<file path="config.mk">
export PLATFORM = asap7
export DESIGN_NAME = uart_link
export DESIGN_NICKNAME = d
export VERILOG_FILES = /design/src/rtl/uart_link_pkg.sv /design/src/rtl/uart_link_tx.sv /design/src/rtl/uart_link.sv
export SDC_FILE = /design/constraint.sdc
export NUM_CORES = 1
export LEC_CHECK = 0
export BUFFER_PORTS_ARGS = -buffer_cell BUFx2_ASAP7_75t_R
export CORE_ASPECT_RATIO = 0.9
export CORE_MARGIN = 1.2
export CORE_UTILIZATION = 40
export CORNER = BC
export DETAILED_ROUTE_END_ITERATION = 7
export GPL_TIMING_DRIVEN = 0
export SLEW_MARGIN = 20
export SYNTH_ARGS = -nofsm -noshare
export SYNTH_HDL_FRONTEND = slang
export SYNTH_SLANG_ARGS = --single-unit
</file>
<file path="constraint.sdc">
# times in ps, capacitances in fF
create_clock -name clk -period 195 [get_ports clk]
set_input_delay 39 -clock clk [delete_from_list [all_inputs] [get_ports clk]]
set_output_delay 39 -clock clk [all_outputs]
set_load 0.5 [all_outputs]
</file>
<file path="src/rtl/uart_link_pkg.sv">
// rtl/uart_link_pkg.sv - shared UART frame constants, state encodings and bit-period helper
package uart_link_pkg;

    // Start bit + 8 data bits + stop bit
    localparam int FRAME_BITS = 10;

    typedef enum logic [2:0] {
        RX_IDLE,
        RX_START,
        RX_DATA,
        RX_STOP,
        RX_LOWHOLD,
        RX_WAIT_IDLE
    } rx_state_t;

    typedef enum logic [1:0] {
        TX_IDLE,
        TX_START,
        TX_DATA,
        TX_STOP
    } tx_state_t;

    // Bit period in clocks, rounded to nearest
    function automatic int calc_div(input int clk_freq, input int baud);
        return (clk_freq + baud / 2) / baud;
    endfunction

endpackage

</file>
<file path="src/rtl/uart_link_tx.sv">
// rtl/uart_link_tx.sv - UART transmitter, 8N1, LSB first
//   clk, reset       : clock, synchronous active-high reset
//   tx_valid/tx_data : byte offered for transmission
//   tx_ready         : high while idle; a byte is taken on tx_valid && tx_ready
//   tx               : serial line, idle high, registered
module uart_link_tx
    import uart_link_pkg::*;
#(
    parameter int DIV = 104
) (
    input  logic       clk,
    input  logic       reset,
    input  logic       tx_valid,
    input  logic [7:0] tx_data,
    output logic       tx_ready,
    output logic       tx
);

    localparam int CW = (DIV > 2) ? $clog2(DIV) : 1;
    localparam logic [CW-1:0] LAST = CW'(DIV - 1);
    localparam int DATA_BITS = FRAME_BITS - 2;
    localparam logic [2:0] LAST_BIT = 3'(DATA_BITS - 1);

    tx_state_t     state;
    logic [CW-1:0] cnt;
    logic [2:0]    bit_idx;
    logic [7:0]    shreg;

    always_ff @(posedge clk) begin
        if (reset) begin
            state    <= TX_IDLE;
            tx       <= 1'b1;
            tx_ready <= 1'b1;
            cnt      <= '0;
            bit_idx  <= '0;
            shreg    <= '0;
        end else begin
            case (state)
                TX_IDLE: begin
                    if (tx_valid) begin
                        shreg    <= tx_data;
                        tx       <= 1'b0;
                        tx_ready <= 1'b0;
                        cnt      <= '0;
                        state    <= TX_START;
                    end
                end
                TX_START: begin
                    if (cnt == LAST) begin
                        cnt     <= '0;
                        bit_idx <= '0;
                        tx      <= shreg[0];
                        state   <= TX_DATA;
                    end else begin
                        cnt <= cnt + 1'b1;
                    end
                end
                TX_DATA: begin
                    if (cnt == LAST) begin
                        cnt <= '0;
                        if (bit_idx == LAST_BIT) begin
                            tx    <= 1'b1;
                            state <= TX_STOP;
                        end else begin
                            // shreg[0] is on the line; bit 1 goes next
                            tx      <= shreg[1];
                            shreg   <= {1'b0, shreg[7:1]};
                            bit_idx <= bit_idx + 1'b1;
                        end
                    end else begin
                        cnt <= cnt + 1'b1;
                    end
                end
                TX_STOP: begin
                    if (cnt == LAST) begin
                        cnt      <= '0;
                        tx_ready <= 1'b1;
                        state    <= TX_IDLE;
                    end else begin
                        cnt <= cnt + 1'b1;
                    end
                end
                default: begin
                    state    <= TX_IDLE;
                    tx       <= 1'b1;
                    tx_ready <= 1'b1;
                end
            endcase
        end
    end

endmodule

</file>
<file path="src/rtl/uart_link.sv">
// rtl/uart_link.sv - host UART front end: byte receiver with holding register, break detect, transmitter
//   clk, reset          : clock, synchronous active-high reset
//   rx                  : asynchronous serial input, idle high
//   rx_valid/rx_data    : received byte, held until rx_ready
//   tx_valid/tx_data    : byte to send; tx_ready high when transmitter idle
//   tx                  : serial output, idle high
//   brk                 : one-cycle pulse when the line has been low for BREAK_BITS bit times
//   framing_err         : one-cycle pulse, stop bit sampled low
//   rx_overrun          : one-cycle pulse, completed byte dropped because holding register full
module uart_link
    import uart_link_pkg::*;
#(
    parameter int CLK_FREQ   = 12000000,
    parameter int BAUD       = 115200,
    parameter int BREAK_BITS = 20
) (
    input  logic       clk,
    input  logic       reset,
    input  logic       rx,
    output logic       tx,
    output logic       rx_valid,
    output logic [7:0] rx_data,
    input  logic       rx_ready,
    input  logic       tx_valid,
    input  logic [7:0] tx_data,
    output logic       tx_ready,
    output logic       brk,
    output logic       framing_err,
    output logic       rx_overrun
);

    localparam int DIV       = calc_div(CLK_FREQ, BAUD);
    localparam int HALF      = DIV / 2;
    localparam int BREAK_LEN = BREAK_BITS * DIV;
    localparam int CW        = $clog2(BREAK_LEN + 1);
    localparam logic [CW-1:0] DIV_LAST  = CW'(DIV - 1);
    localparam logic [CW-1:0] HALF_LAST = CW'(HALF - 1);
    localparam logic [CW-1:0] BRK_LAST  = CW'(BREAK_LEN - 1);
    localparam logic [CW-1:0] BRK_MAX   = CW'(BREAK_LEN);

    logic          rx_meta;
    logic          rs;
    logic          rs_prev;
    logic [CW-1:0] low_cnt;
    rx_state_t     state;
    logic [CW-1:0] cnt;
    logic [2:0]    bit_idx;
    logic [7:0]    shreg;
    logic          rx_done;
    logic          brk_hit;
    logic          xfer;

    // Synchroniser plus a run-length counter of the current low period on rs.
    // The counter restarts on every high cycle, so in LOWHOLD it equals the
    // cycles since the start edge only if the line never rose in between.
    always_ff @(posedge clk) begin
        if (reset) begin
            rx_meta <= 1'b1;
            rs      <= 1'b1;
            rs_prev <= 1'b1;
            low_cnt <= '0;
        end else begin
            rx_meta <= rx;
            rs      <= rx_meta;
            rs_prev <= rs;
            if (rs) begin
                low_cnt <= '0;
            end else if (low_cnt != BRK_MAX) begin
                low_cnt <= low_cnt + 1'b1;
            end
        end
    end

    assign brk_hit = (state == RX_LOWHOLD) && !rs && (low_cnt >= BRK_LAST);
    assign xfer    = rx_valid && rx_ready;

    always_ff @(posedge clk) begin
        if (reset) begin
            state       <= RX_IDLE;
            cnt         <= '0;
            bit_idx     <= '0;
            shreg       <= '0;
            rx_done     <= 1'b0;
            brk         <= 1'b0;
            framing_err <= 1'b0;
        end else begin
            rx_done     <= 1'b0;
            brk         <= 1'b0;
            framing_err <= 1'b0;
            case (state)
                RX_IDLE: begin
                    if (rs_prev && !rs) begin
                        cnt   <= '0;
                        state <= RX_START;
                    end
                end
                RX_START: begin
                    if (cnt == HALF_LAST) begin
                        cnt     <= '0;
                        bit_idx <= '0;
                        state   <= rs ? RX_IDLE : RX_DATA;
                    end else begin
                        cnt <= cnt + 1'b1;
                    end
                end
                RX_DATA: begin
                    if (cnt == DIV_LAST) begin
                        cnt     <= '0;
                        shreg   <= {rs, shreg[7:1]};
                        bit_idx <= bit_idx + 1'b1;
                        if (bit_idx == 3'd7) begin
                            state <= RX_STOP;
                        end
                    end else begin
                        cnt <= cnt + 1'b1;
                    end
                end
                RX_STOP: begin
                    if (cnt == DIV_LAST) begin
                        cnt <= '0;
                        if (rs) begin
                            rx_done <= 1'b1;
                            state   <= RX_IDLE;
                        end else begin
                            framing_err <= 1'b1;
                            state       <= RX_LOWHOLD;
                        end
                    end else begin
                        cnt <= cnt + 1'b1;
                    end
                end
                RX_LOWHOLD: begin
                    if (rs) begin
                        state <= RX_IDLE;
                    end else if (brk_hit) begin
                        brk   <= 1'b1;
                        state <= RX_WAIT_IDLE;
                    end
                end
                RX_WAIT_IDLE: begin
                    if (rs) begin
                        state <= RX_IDLE;
                    end
                end
                default: state <= RX_IDLE;
            endcase
        end
    end

    // One-entry holding register; a byte completing in the same cycle as a
    // transfer replaces the outgoing one without counting as an overrun.
    always_ff @(posedge clk) begin
        if (reset) begin
            rx_valid   <= 1'b0;
            rx_data    <= '0;
            rx_overrun <= 1'b0;
        end else begin
            rx_overrun <= 1'b0;
            if (brk_hit) begin
                rx_valid <= 1'b0;
            end else if (rx_done) begin
                if (!rx_valid || xfer) begin
                    rx_data  <= shreg;
                    rx_valid <= 1'b1;
                end else begin
                    rx_overrun <= 1'b1;
                end
            end else if (xfer) begin
                rx_valid <= 1'b0;
            end
        end
    end

    uart_link_tx #(
        .DIV (DIV)
    ) u_tx (
        .clk      (clk),
        .reset    (reset),
        .tx_valid (tx_valid),
        .tx_data  (tx_data),
        .tx_ready (tx_ready),
        .tx       (tx)
    );

endmodule
</file>
### Word-level counts from Yosys, hierarchy flattened

Cells that the tools add are included.

* add/subtract/negate cells: 5
* magnitude comparators: 1
* equality and inequality tests: 28
* multiplexer cells: 49
* bitwise logic cells: 5
* reductions and logical operators: 34

Operators with widths (count)
* 2-to-1 mux 3 bit: 14
* 2-to-1 mux 12 bit: 3
* one-hot mux 12 bit (3 select lines): 1
* adder 12 x 1 -> 12 bit (second input constant): 2
* 2-to-1 mux 8 bit: 3
* one-hot mux 3 bit (6 select lines): 1
* != test 2 bit (second input constant): 8
* one-hot mux 8 bit (2 select lines): 1
* 2-to-1 mux 7 bit: 2
* one-hot mux 7 bit (2 select lines): 1
* == test 12 x 6 -> 1 bit (second input constant): 1
* == test 12 x 7 -> 1 bit (second input constant): 1
* == test 3 bit (second input constant): 4
* greater-or-equal comparator 12 bit (second input constant): 1
* 2-to-1 mux 1 bit: 12
* 2-to-1 mux 2 bit: 6
* != test 12 bit (second input constant): 1
* one-hot mux 3 bit (2 select lines): 2
* AND reduction 4 bit: 3
* OR reduction 3 bit: 4
* != test 2 x 1 -> 1 bit (second input constant): 5
* nonzero test 2 bit: 5
* AND reduction 3 bit: 3
* one-hot mux 2 bit (4 select lines): 1
* 21 further kinds: 37

* bits in registers: 76
* output and inout bits: 14

### Longest topological paths before layout

Gate-level depths: netlist of run 1.

* depth after elaboration: 6
* gate-level depth with buffers: 8
* gate-level depth less buffers: 6

### By module

Synthesis of run 1 repeated with hierarchy kept, for this count alone.

* cell total of the unflattened synthesis: 424
* area, all modules: 55.083 um^2

By module, submodules not included
* uart_link: times used 1, cells an instance 269, area each 35.444 um^2, seq. area each 15.746 um^2
* uart_link_tx: times used 1, cells an instance 155, area each 19.639 um^2, seq. area each 6.415 um^2

### Worst setup path before layout of run 1

No wires, ideal clock.

* path type: register to register
* start: reg low_cnt[0]
* end: reg low_cnt[11]
* library setup time: 14.9 ps
* arrival: 201.5 ps
* setup slack: -21.5 ps
* cell stages (with the launch flop): 7
* cells stage by stage: DFFHQNx1 > OR5x2 > OR4x2 > OR3x2 > OR2x2 > XNOR2x1 > AND2x4

* word-level cells in the longest chain between the ends: 1
* elaborated cells on any way between the ends: 2
* those cells by class: 1 x add/sub; 1 x eq/ne

Ends and longest elaborated chain
* start, declared: RTL line uart_link.sv:44 `logic [CW-1:0] low_cnt;`
* start signal, assigned: RTL line uart_link.sv:69 `low_cnt <= low_cnt + 1'b1;`
* adder 12 x 1 -> 12 bit or != test 12 bit (tied branches): RTL line uart_link.sv:69, uart_link.sv:68

Several ways; a longest one is shown, not always the timed one.
A chain may end at the register's enable or synchronous reset.

### Final worst setup path of run 1

* start: reg low_cnt[3]
* end: reg low_cnt[11]

The elaborated chain is that of the path after synthesis.

==> summary.txt, run 1 <==
=====================================================================================
GR Util All Layers .....................................................       0.0599
Post-route M2 wirelength ...............................................       407 um
Setup slack at placement ...............................................     -27.8 ps
Io pins ................................................................           27
Worst hold path type ...................................................       in2reg
Fmax ...................................................................     5070 MHz
Largest net degree at the start of global routing ......................           13
Commonest register cell after synthesis ................................ DFFHQNx1_ASAP7_75t_R
Reported max-cap violation count .......................................            0
Critical-path top delay cell ........................................... DFFHQNx1_ASAP7_75t_R
Final global-route overflow total ......................................            0
Worst setup SP type ....................................................         flop
Final layout net count .................................................          486
Total power density per cell area ...................................... 18900 nW/um^2
First-pass GRT wire length .............................................      1.51 mm
Crit path cell chain ................................................... OR5x2 > OR4x2 > OR3x2 > OR2x2 > XNOR2x1 > AND2x4
M3 wire length .........................................................       453 um
Antenna-violating nets left ............................................            0
Clock transition at the registers of the reported paths ................        17 ps
Fraction of final layout cells sized beyond drive strength 1 ...........        0.418
Worst path bufs/invs ...................................................            0
Crit-path max FO .......................................................            4
DIE AREA ...............................................................    191 sq um
Vias in the first global route .........................................         3459
Count of final setup violators .........................................            1
Antenna fix cells ......................................................            0
Unrepaired setup endpoints after global routing ........................          yes
Total via count after detailed routing .................................         3657
Mean area per synthesized cell .........................................  0.131 sq um
Sum of internal, switching and leakage power ...........................    0.00119 W
Total iterations of the first detailed-routing run .....................            4
HPWL after detailed placement ..........................................       602 um
Endpoint kind of the worst setup timing path ...........................         flop
Shortest period the worst path allows ..................................       197 ps
Relative slew slack ....................................................        0.841
Total of warnings raised by yosys ......................................            1
Largest stage delay on the critical path ...............................        45 ps
Placer Congestion ......................................................        0.512
Count of routing violations after the opening detailed-route iteration .           90
Wire length per cell ...................................................      1.69 um
Die Height .............................................................      13.2 um
Number of remaining DRC errors .........................................            0
Fraction of post-synthesis cell area in the top cell type by area ......        0.425
Violations in the final reports ........................................ setup timing
Detailed-route vias per instance .......................................         6.58
Cell count along the critical path .....................................            6
Standard-cell rows .....................................................           39
Ys async rst share .....................................................            0
Synthesis-to-finish area growth ........................................        21.1%
TritonCTS Sinks ........................................................           76
Total of flip-flops plus latches after synthesis .......................           76
Detailed-route wire length .............................................       942 um
Endpoint arrival time on the critical path .............................       238 ps
Most used standard cell by instance count after synthesis .............. DFFHQNx1_ASAP7_75t_R
Amount of wire on M4 after detailed routing ............................        56 um
Max-slew violation count ...............................................            0
Setup clock skew after layout ..........................................      2.72 ps
CP required ............................................................       235 ps
Worst-case vdd ir drop .................................................    0.00598 V
Number of levels in the clock H-tree ...................................            3
Class of the most critical setup path ..................................      reg2reg
Worst-margin pin slew ..................................................      50.9 ps
Leakage component of the power .........................................      43.5 nW
Dominant cells by area after synthesis ................................. DFFHQNx1_ASAP7_75t_R, NAND2x1_ASAP7_75t_R, OA211x2_ASAP7_75t_R, AND3x1_ASAP7_75t_R, INVx1_ASAP7_75t_R
I/O Buffers ............................................................           25
Horizontal extent of the die ...........................................      14.4 um
Number of unique standard cell types used by synthesis .................           33
CTS tree ...............................................................         done
Minimum setup slack among reg-to-reg paths .............................        -2 ps
Insertion delay to the later sink of the worst-skew pair ...............        48 ps
Starting utilization of the core area ..................................        0.413
Hold path cells ........................................................            2
Maximum clock insertion buffer count ...................................            2
Proportion of synthesized chip area in sequential cells ................        0.425
Number of hold violations in the final report ..........................            0
Worst r2r path cells ...................................................            6
Core outline area ......................................................    126 sq um
Cell count after synthesis .............................................          399
Worst-case setup margin in the final layout ............................     -2.39 ps
TritonCTS buffer count .................................................            9
CTS root buf ........................................................... BUFx4_ASAP7_75t_R
Commonest cells post-synth ............................................. DFFHQNx1_ASAP7_75t_R, INVx1_ASAP7_75t_R, NAND2x1_ASAP7_75t_R
Net count after synthesis ..............................................          412
Post-Synthesis Cell Area ...............................................   52.1 sq um
Final worst-path cycle share ...........................................         1.01
Top cell type by total area after synthesis ............................ DFFHQNx1_ASAP7_75t_R
Family of cells with the greatest summed delay on the critical path .... simple AND/OR/NAND/NOR gates
Result of the run ...................................................... finished with violations
=====================================================================================
area by class of cell:
type                            count  area [sq um]
Buffer                             13          1.20
Timing Repair Buffer               63          5.26
Clock buffer                       14          1.78
Inverter                           51          2.29
Tap cell                           78          2.27
Fill cell                         664          63.1
Sequential cell                    76          22.3
Clock inverter                      2         0.146
Multi-Input combinational cell    259          27.9
through the flow:
step                      instances  utilization  hold WS, ps  TNS, ps  instance area (sq um)
final                           556        0.500         3.95    -2.39                   63.1
after global routing            556        0.500         1.19    -13.8                   63.1
after CTS                       546        0.490         2.70    -7.20                   61.9
after detailed placement        502        0.450         30.7     -392                   56.8
after global placement          502        0.450         30.6     -388                   56.8
after floorplan                 399            -         30.4    -80.9                   52.7
placed cells by master, fill, tap and decap left out, types with 3 or more instances in the layout:
| master | netlist | final |
|---|---|---|
| AND4x1_ASAP7_75t_R | 7 | 5 |
| AOI211x1_ASAP7_75t_R | 8 | 8 |
| OR2x2_ASAP7_75t_R | 6 | 6 |
| AND3x1_ASAP7_75t_R | 26 | 25 |
| BUFx3_ASAP7_75t_R | 0 | 38 |
| AND5x1_ASAP7_75t_R | 4 | 3 |
| AND2x2_ASAP7_75t_R | 24 | 22 |
| INVx1_ASAP7_75t_R | 51 | 47 |
| AND4x2_ASAP7_75t_R | 1 | 3 |
| AOI21x1_ASAP7_75t_R | 8 | 8 |
| BUFx6f_ASAP7_75t_R | 0 | 5 |
| AO221x1_ASAP7_75t_R | 3 | 3 |
| OA211x2_ASAP7_75t_R | 27 | 27 |
| AO21x1_ASAP7_75t_R | 13 | 12 |
| DFFHQNx2_ASAP7_75t_R | 0 | 9 |
| DFFHQNx1_ASAP7_75t_R | 76 | 67 |
| OA21x2_ASAP7_75t_R | 8 | 8 |
| AND2x4_ASAP7_75t_R | 1 | 3 |
| OR3x1_ASAP7_75t_R | 20 | 19 |
| OAI21x1_ASAP7_75t_R | 9 | 9 |
| BUFx2_ASAP7_75t_R | 15 | 34 |
| OR5x1_ASAP7_75t_R | 5 | 5 |
| XOR2x2_ASAP7_75t_R | 5 | 5 |
| BUFx4_ASAP7_75t_R | 0 | 9 |
| INVx2_ASAP7_75t_R | 0 | 4 |
| NOR2x1_ASAP7_75t_R | 13 | 11 |
| NAND2x1_ASAP7_75t_R | 44 | 42 |
| BUFx4f_ASAP7_75t_R | 0 | 3 |
| OR4x1_ASAP7_75t_R | 8 | 8 |
| XNOR2x2_ASAP7_75t_R | 4 | 4 |
metal layers:
| metal | track usage | part of all wire |
|---|---|---|
| M7 | 0 | 0 |
| M6 | 0 | 0 |
| M5 | 0.0181 | 0.027 |
| M4 | 0.0275 | 0.059 |
| M3 | 0.116 | 0.48 |
| M2 | 0.132 | 0.43 |
worst paths after layout:
check / endpoint / from
worst max register to register: low_cnt[11] / low_cnt[3]
worst min register to register: rs / rx_meta
worst min-delay path: rx_meta / rx
worst max-delay path: low_cnt[11] / low_cnt[3]
sequential cells by signal, summed over array words and instances, names as in the netlist, 2 cells and up:
register,cells
bit_idx,3
cnt,12
low_cnt,12
rx_data,8
shreg,8
state,3
u_tx.bit_idx,3
u_tx.cnt,7
u_tx.shreg,8
u_tx.state,2
logic make-up (layout without fill, tap and decap cells):
group	Yosys count	after routing	share of synthesized area
AO/OA/AOI/OAI	79	80	0.180
buffers and inverters	66	143	0.0638
AND/OR/NAND/NOR	168	169	0.301
flip-flops	76	76	0.425
XOR/XNOR	10	10	0.0310
where the power goes:
| group | switching, W | leakage, nW | internal, W | total, W |
|---|---|---|---|---|
| logic | 0.0000693 | 29.2 | 0.0000707 | 0.000140 |
| registers | 0.00000880 | 12.8 | 0.000602 | 0.000611 |
| clock network | 0.000213 | 1.54 | 0.000227 | 0.000439 |
| total | 0.000291 | 43.5 | 0.000900 | 0.00119 |
repair_timing:
| action | 4_1_cts | 5_1_grt |
|---|---|---|
| setup endpoints to repair | 35 | 35 |
| endpoints found under the hold margin | 0 | 0 |
| setup buffers | 28 | 9 |
| pin swaps | 11 | 13 |
| gates cloned | 0 | 3 |
| hold buffers | 0 | 0 |
| gates resized for setup | 17 | 10 |
Note: power is estimated with default switching activity, not from simulation.
==> inputs of run 2 (changes only) <==
Settings changed: SYNTH_HIERARCHICAL set to 1, SYNTH_MINIMUM_KEEP_SIZE set to 0.
==> run 2 against run 1 <==
Compared with the run above:
- the flow still finishes with violations (setup timing)
- critical path depth unchanged
- clock skew up 0.23 ps
- worst hold slack better by 1.2 ps
- register-to-register slack got worse by 10 ps
- non-clock buffer count up 18
- sequential power increased by 3%
- setup slack got worse by 10 ps
- die area increased by 4.6%
- cell count rose by 5.4%
- cell area grew 6.1%
- sequential cell count unchanged
- fmax decreased by 4.9%
- critical endpoint is now cnt[10]
==> summary.txt, run 2 <==
=====================================================================================
TritonCTS Sinks ........................................................           76
Result of the run ...................................................... finished with violations
Horizontal extent of the die ...........................................      14.8 um
HPWL after detailed placement ..........................................       653 um
Number of unique standard cell types used by synthesis .................           38
Synthesis-to-finish area growth ........................................        21.6%
Worst hold path type ...................................................       in2reg
Net count after synthesis ..............................................          437
Crit path cell chain ................................................... BUFx6f > OA211x2 > OR5x1 > OR4x1 > XOR2x2 > AND2x4
TritonCTS buffer count .................................................            9
CP required ............................................................       235 ps
M3 wire length .........................................................       483 um
Final worst-path cycle share ...........................................         1.06
CTS root buf ........................................................... BUFx4_ASAP7_75t_R
Maximum clock insertion buffer count ...................................            2
Post-Layout Cell Count .................................................          586
Shortest period the worst path allows ..................................       208 ps
Worst setup SP type ....................................................         flop
Startpoint of the tightest hold check path .............................           rx
Minimum setup slack among reg-to-reg paths .............................       -13 ps
Max-slew violation count ...............................................            0
Core outline area ......................................................    133 sq um
Hold buffers post-CTS ..................................................            0
Total power density per cell area ...................................... 21600 nW/um^2
I/O Buffers ............................................................           25
Fraction of post-synthesis cell area in the top cell type by area ......        0.402
Violations in the final reports ........................................ setup timing
Io pins ................................................................           27
Number of hold violations in the final report ..........................            0
Capturing element of the worst setup path ..............................      cnt[10]
Class of the most critical setup path ..................................      reg2reg
Origin of the critical flop-to-flop path ...............................     state[0]
Leakage component of the power .........................................      48.1 nW
Worst r2r path cells ...................................................            6
Vias in the first global route .........................................         3660
Starting utilization of the core area ..................................        0.414
Dominant cells by area after synthesis ................................. DFFHQNx1_ASAP7_75t_R, NAND2x1_ASAP7_75t_R, OA211x2_ASAP7_75t_R, INVx1_ASAP7_75t_R, AND3x1_ASAP7_75t_R
Final global-route overflow total ......................................            0
Count of routing violations after the opening detailed-route iteration .           67
Die Height .............................................................      13.5 um
Endpoint kind of the worst setup timing path ...........................         flop
First-pass GRT wire length .............................................      1.66 mm
Critical path launch point .............................................     state[0]
Antenna-violating nets left ............................................            0
Unrepaired setup endpoints after global routing ........................          yes
GR Util All Layers .....................................................       0.0644
Total of warnings raised by yosys ......................................           33
Top cell type by total area after synthesis ............................ DFFHQNx1_ASAP7_75t_R
Ys async rst share .....................................................            0
Commonest register cell after synthesis ................................ DFFHQNx1_ASAP7_75t_R
Setup clock skew after layout ..........................................      2.96 ps
Most used standard cell by instance count after synthesis .............. DFFHQNx1_ASAP7_75t_R
Critical-path top delay cell ........................................... OR5x1_ASAP7_75t_R
Largest stage delay on the critical path ...............................        40 ps
Highest routed layer ...................................................           M5
Mean area per synthesized cell .........................................  0.130 sq um
Most common cell after layout, fill and taps aside ..................... DFFHQNx1_ASAP7_75t_R
Wire length per cell ...................................................      1.71 um
Number of levels in the clock H-tree ...................................            3
Largest net degree at the start of global routing ......................           14
Sum of internal, switching and leakage power ...........................    0.00145 W
Reported max-cap violation count .......................................            0
Insertion delay to the later sink of the worst-skew pair ...............        48 ps
Crit-path max FO .......................................................            4
Cell count after synthesis .............................................          424
Fraction of final layout cells sized beyond drive strength 1 ...........        0.413
Antenna fix cells ......................................................            0
Count of final setup violators .........................................           33
Detailed-route wire length .............................................      1.00 mm
Total iterations of the first detailed-routing run .....................            2
Proportion of synthesized chip area in sequential cells ................        0.402
DIE AREA ...............................................................    200 sq um
CTS tree ...............................................................         done
Number of remaining DRC errors .........................................            0
Worst-margin pin slew ..................................................      59.9 ps
Endpoint of the most critical register-to-register path ................      cnt[10]
Total of flip-flops plus latches after synthesis .......................           76
Post-Synthesis Cell Area ...............................................   55.1 sq um
Relative slew slack ....................................................        0.813
Standard-cell rows .....................................................           40
Final layout net count .................................................          514
Placer Congestion ......................................................        0.524
Commonest cells after routing, fill and taps aside ..................... DFFHQNx1_ASAP7_75t_R, INVx1_ASAP7_75t_R, BUFx2_ASAP7_75t_R
Detailed-route vias per instance .......................................         6.70
Commonest cells post-synth ............................................. DFFHQNx1_ASAP7_75t_R, INVx1_ASAP7_75t_R, NAND2x1_ASAP7_75t_R
Worst-case vdd ir drop .................................................    0.00671 V
Cells after DPL ........................................................          529
Amount of wire on M4 after detailed routing ............................        81 um
Worst hold margin ......................................................      5.15 ps
Total via count after detailed routing .................................         3929
Clock transition at the registers of the reported paths ................        18 ps
Post-route M2 wirelength ...............................................       425 um
Registers with the most flip-flops ..................................... cnt (12), low_cnt (12)
Worst-case setup margin in the final layout ............................     -12.6 ps
Fmax ...................................................................     4820 MHz
Endpoint arrival time on the critical path .............................       248 ps
=====================================================================================
[run 2: changes by cell type after synthesis, sizes merged, moves of 3 or more]
cell    previous run  this run
AOI221             1         7
AO21              13        10
AOI211             8         1
NAND2             44        41
NOR2              13        16
AND4               8        13
AND5               4         7
BUF               15        28
OAI21              9        12
OA21               8        13
[run 2: through the flow]
step | util | cell area, sq um | TNS (ps) | setup slack [ps]
after floorplan | - | 55.5 | -272 | -28.8
after global placement | 0.448 | 59.6 | -565 | -36.8
after detailed placement | 0.448 | 59.6 | -563 | -35.6
after CTS | 0.501 | 66.7 | -160 | -17.3
after global routing | 0.504 | 67.0 | -295 | -16.6
final | 0.504 | 67.0 | -166 | -12.6
[run 2: kinds of logic after synthesis]
| kind of cell | after synthesis | share of synthesized area |
|---|---|---|
| AOI/OAI and AO/OA | 89 | 0.199 |
| xor gates and xnor gates | 7 | 0.0206 |
| and+or+nand+nor | 171 | 0.289 |
| DFF | 76 | 0.402 |
| buffers and inverters | 81 | 0.0892 |
[run 2: worst min path at each step]
stage	endpoint	cells after the start	slack [ps]
floorplan	rs	1	30
global placement	rs	1	31
detailed placement	rs	1	31
CTS	rx_meta	2	3
global route	rx_meta	2	1
finish	rx_meta	2	5
[run 2: area by class of cell]
class	count	area [sq um]
fill	713	66.0
multi-input combinational	267	28.5
sequential	76	22.2
timing repair buffer	70	6.28
buffer	24	2.74
inverter	53	2.46
clock buffer	14	2.33
tap	80	2.33
clock inverter	2	0.190
[run 2: worst max-delay path, delay by kind of cell, from the launching register on]
family | cells | cell delay, ps
AND/OR/NAND/NOR | 3 | 88
flip-flops | 1 | 39
XOR/XNOR | 1 | 29
AO/OA/AOI/OAI | 1 | 28
buffers and inverters | 1 | 15
[run 2: what timing repair did]
item | 4_1_cts | 5_1_grt
pin swaps | 25 | 15
setup endpoints to repair | 37 | 46
hold endpoints to repair | 0 | 0
setup buffers | 37 | 5
cloned | 3 | 0
gates resized for setup | 20 | 5
[run 2: metal layers]
layer  vias to the layer above  global-route usage
M4                          16              0.0306
M3                         149               0.127
M7                           -                   0
M5                           0              0.0127
M6                           0                   0
M1                        1620                   -
M2                        2144               0.145
[run 2: report_power, final]
group / switching [W] / total (W) / internal [W]
Combinational: 0.000130 / 0.000265 / 0.000135
Clock: 0.000226 / 0.000555 / 0.000329
Sequential: 0.0000142 / 0.000628 / 0.000614
==> inputs of run 3 (changes only) <==
Settings changed: CORE_UTILIZATION 40 to 55, PLACE_DENSITY set to 0.78, SKIP_CTS_REPAIR_TIMING set to 1, SKIP_LAST_GASP set to 1.
==> run 3 against run 2 <==
Compared with the run above:
- cell count grew 0.17%
- the flow still finishes with violations (setup timing)
- sequential power is essentially flat
- fmax shrank 7.5%
- worst hold slack gained 3.0 ps
- die area shrank 23%
- critical endpoint unchanged
- count of clock-buffer cells in the layout grew 1
- first-iteration DRC count grew 69%
- sequential cell count is the same
- highest routed layer unchanged
- global-route usage grew 0.90 points
- combinational power is essentially flat
- cell area grew 1.3%
- non-clock buffer count grew 13
==> summary.txt, run 3 (synthesis gave the netlist of run 2 again) <==
=====================================================================================
Number of hold violations in the final report ..........................            0
Power share of the sequential group ....................................        0.423
TritonCTS buffer count .................................................            9
Class of the most critical setup path ..................................      reg2reg
Crit path cell chain ................................................... BUFx6f > INVx4 > OA211x2 > OR5x1 > BUFx3 > OR4x1 > XOR2x2 > AND2x4
Total power density per cell area ...................................... 21900 nW/um^2
Switching Power ........................................................   0.000361 W
Number of levels in the clock H-tree ...................................            3
CP required ............................................................       238 ps
Family of cells with the greatest summed delay on the critical path .... simple AND/OR/NAND/NOR gates
Clock transition at the registers of the reported paths ................        29 ps
GR Util All Layers .....................................................       0.0734
Relative contribution of the clock network to total power ..............        0.398
Worst-case setup margin in the final layout ............................     -29.4 ps
Most common cell after layout, fill and taps aside ..................... DFFHQNx1_ASAP7_75t_R
Maximum clock insertion buffer count ...................................            2
I/O Buffers ............................................................           25
Number of remaining DRC errors .........................................            0
Final worst-path cycle share ...........................................         1.15
Synthesis-to-finish area growth ........................................        23.2%
Relative slew slack ....................................................        0.813
Final layout net count .................................................          527
Max-slew violation count ...............................................            0
Worst path bufs/invs ...................................................            3
Critical-path top delay cell ........................................... DFFHQNx1_ASAP7_75t_R
Net switching fraction of the power ....................................        0.243
TritonCTS Sinks ........................................................           76
Antenna fix cells ......................................................            0
DIE AREA ...............................................................    154 sq um
First-pass GRT wire length .............................................      1.51 mm
Filler Cell Count ......................................................          468
Amount of wire on M4 after detailed routing ............................        92 um
Final non-filler cell area .............................................   67.8 sq um
Placer Congestion ......................................................        0.584
Largest stage delay on the critical path ...............................        43 ps
Wire length per cell ...................................................      1.64 um
Detailed-route wire length .............................................       961 um
Combinational cell fraction of total power .............................        0.180
Minimum setup slack among reg-to-reg paths .............................       -29 ps
Instance area after placement ..........................................   59.3 sq um
Worst-margin pin slew ..................................................      59.8 ps
Reported max-cap violation count .......................................            0
Die Height .............................................................      11.9 um
Fmax ...................................................................     4460 MHz
Registers with the most flip-flops ..................................... cnt (12), low_cnt (12)
Io pins ................................................................           27
Count of routing violations after the opening detailed-route iteration .          113
Worst hold margin ......................................................      8.12 ps
Count of final setup violators .........................................           36
Crit-path max FO .......................................................            6
Horizontal extent of the die ...........................................      12.9 um
M3 wire length .........................................................       468 um
Fraction of final layout cells sized beyond drive strength 1 ...........        0.422
Core outline area ......................................................   96.2 sq um
Setup slack at placement ...............................................     -37.1 ps
Worst hold path type ...................................................       in2reg
Total iterations of the first detailed-routing run .....................            3
Commonest cells after routing, fill and taps aside ..................... DFFHQNx1_ASAP7_75t_R, INVx1_ASAP7_75t_R, BUFx2_ASAP7_75t_R
Antenna-violating nets left ............................................            0
Starting utilization of the core area ..................................        0.573
Vias in the first global route .........................................         3460
Worst-case vdd ir drop .................................................     0.0109 V
Detailed-route vias per instance .......................................         6.86
Post-route M2 wirelength ...............................................       387 um
HPWL after detailed placement ..........................................       628 um
Unrepaired setup endpoints after global routing ........................          yes
Worst setup SP type ....................................................         flop
Final global-route overflow total ......................................            0
Leakage component of the power .........................................      50.2 nW
CTS tree ...............................................................         done
Shortest period the worst path allows ..................................       224 ps
Total via count after detailed routing .................................         4026
Insertion delay to the later sink of the worst-skew pair ...............        48 ps
Violations in the final reports ........................................ setup timing
Setup clock skew after layout ..........................................      3.83 ps
Standard-cell rows .....................................................           34
Sum of internal, switching and leakage power ...........................    0.00148 W
Endpoint kind of the worst setup timing path ...........................         flop
Result of the run ...................................................... finished with violations
Endpoint arrival time on the critical path .............................       268 ps
Largest net degree at the start of global routing ......................           14
CTS root buf ........................................................... BUFx2_ASAP7_75t_R
Internal power consumption .............................................    0.00112 W
=====================================================================================
run 3: worst min-delay path, cell delays in order:
cell and delay [ps]:
BUFx2_ASAP7_75t_R 11, OR5x1_ASAP7_75t_R 14, INVx1_ASAP7_75t_R 5
run 3: power by group through the flow:
| stage | logic (W) | clock network [W] | registers, W |
|---|---|---|---|
| finish | 0.000266 | 0.000590 | 0.000627 |
| global route | 0.000276 | 0.000612 | 0.000629 |
| CTS | 0.000222 | 0.000595 | 0.000627 |
| detailed placement | 0.000221 | 0 | 0.000651 |
| global placement | 0.000219 | 0 | 0.000651 |
| floorplan | 0.000196 | 0 | 0.000650 |
run 3: layout make-up:
cell class	count	area (sq um)	share of cell area
Clock buffer	15	2.67	0.0393
Clock inverter	1	0.0729	0.00107
Multi-Input combinational cell	267	28.1	0.414
Buffer	27	3.06	0.0451
Inverter	53	2.42	0.0357
Sequential cell	76	22.2	0.328
Timing Repair Buffer	80	7.32	0.108
Tap cell	68	1.98	0.0292
run 3: final timing paths:
| check | from | cells past startpoint | endpoint |
|---|---|---|---|
| worst max register to register | rs | 8 | cnt[10] |
| worst min register to register | rx_meta | 1 | rs |
| worst min-delay path | rx_ready | 3 | rx_overrun |
| worst max-delay path | rs | 8 | cnt[10] |
run 3: per-stage QoR:
stage	utilization	setup TNS, ps	cells
detailed placement	0.616	-556	517
finish	0.705	-489	587
global placement	0.616	-517	517
CTS	0.645	-574	533
global route	0.705	-684	587
floorplan	-	-272	424
run 3: layer usage:
| metal | global-route usage | part of all wire | vias to the layer above |
|---|---|---|---|
| M1 | - | - | 1647 |
| M4 | 0.0299 | 0.096 | 14 |
| M6 | 0 | 0 | 0 |
| M5 | 0.0182 | 0.014 | 0 |
| M3 | 0.134 | 0.49 | 209 |
| M2 | 0.177 | 0.40 | 2156 |
| M7 | 0 | 0 | - |
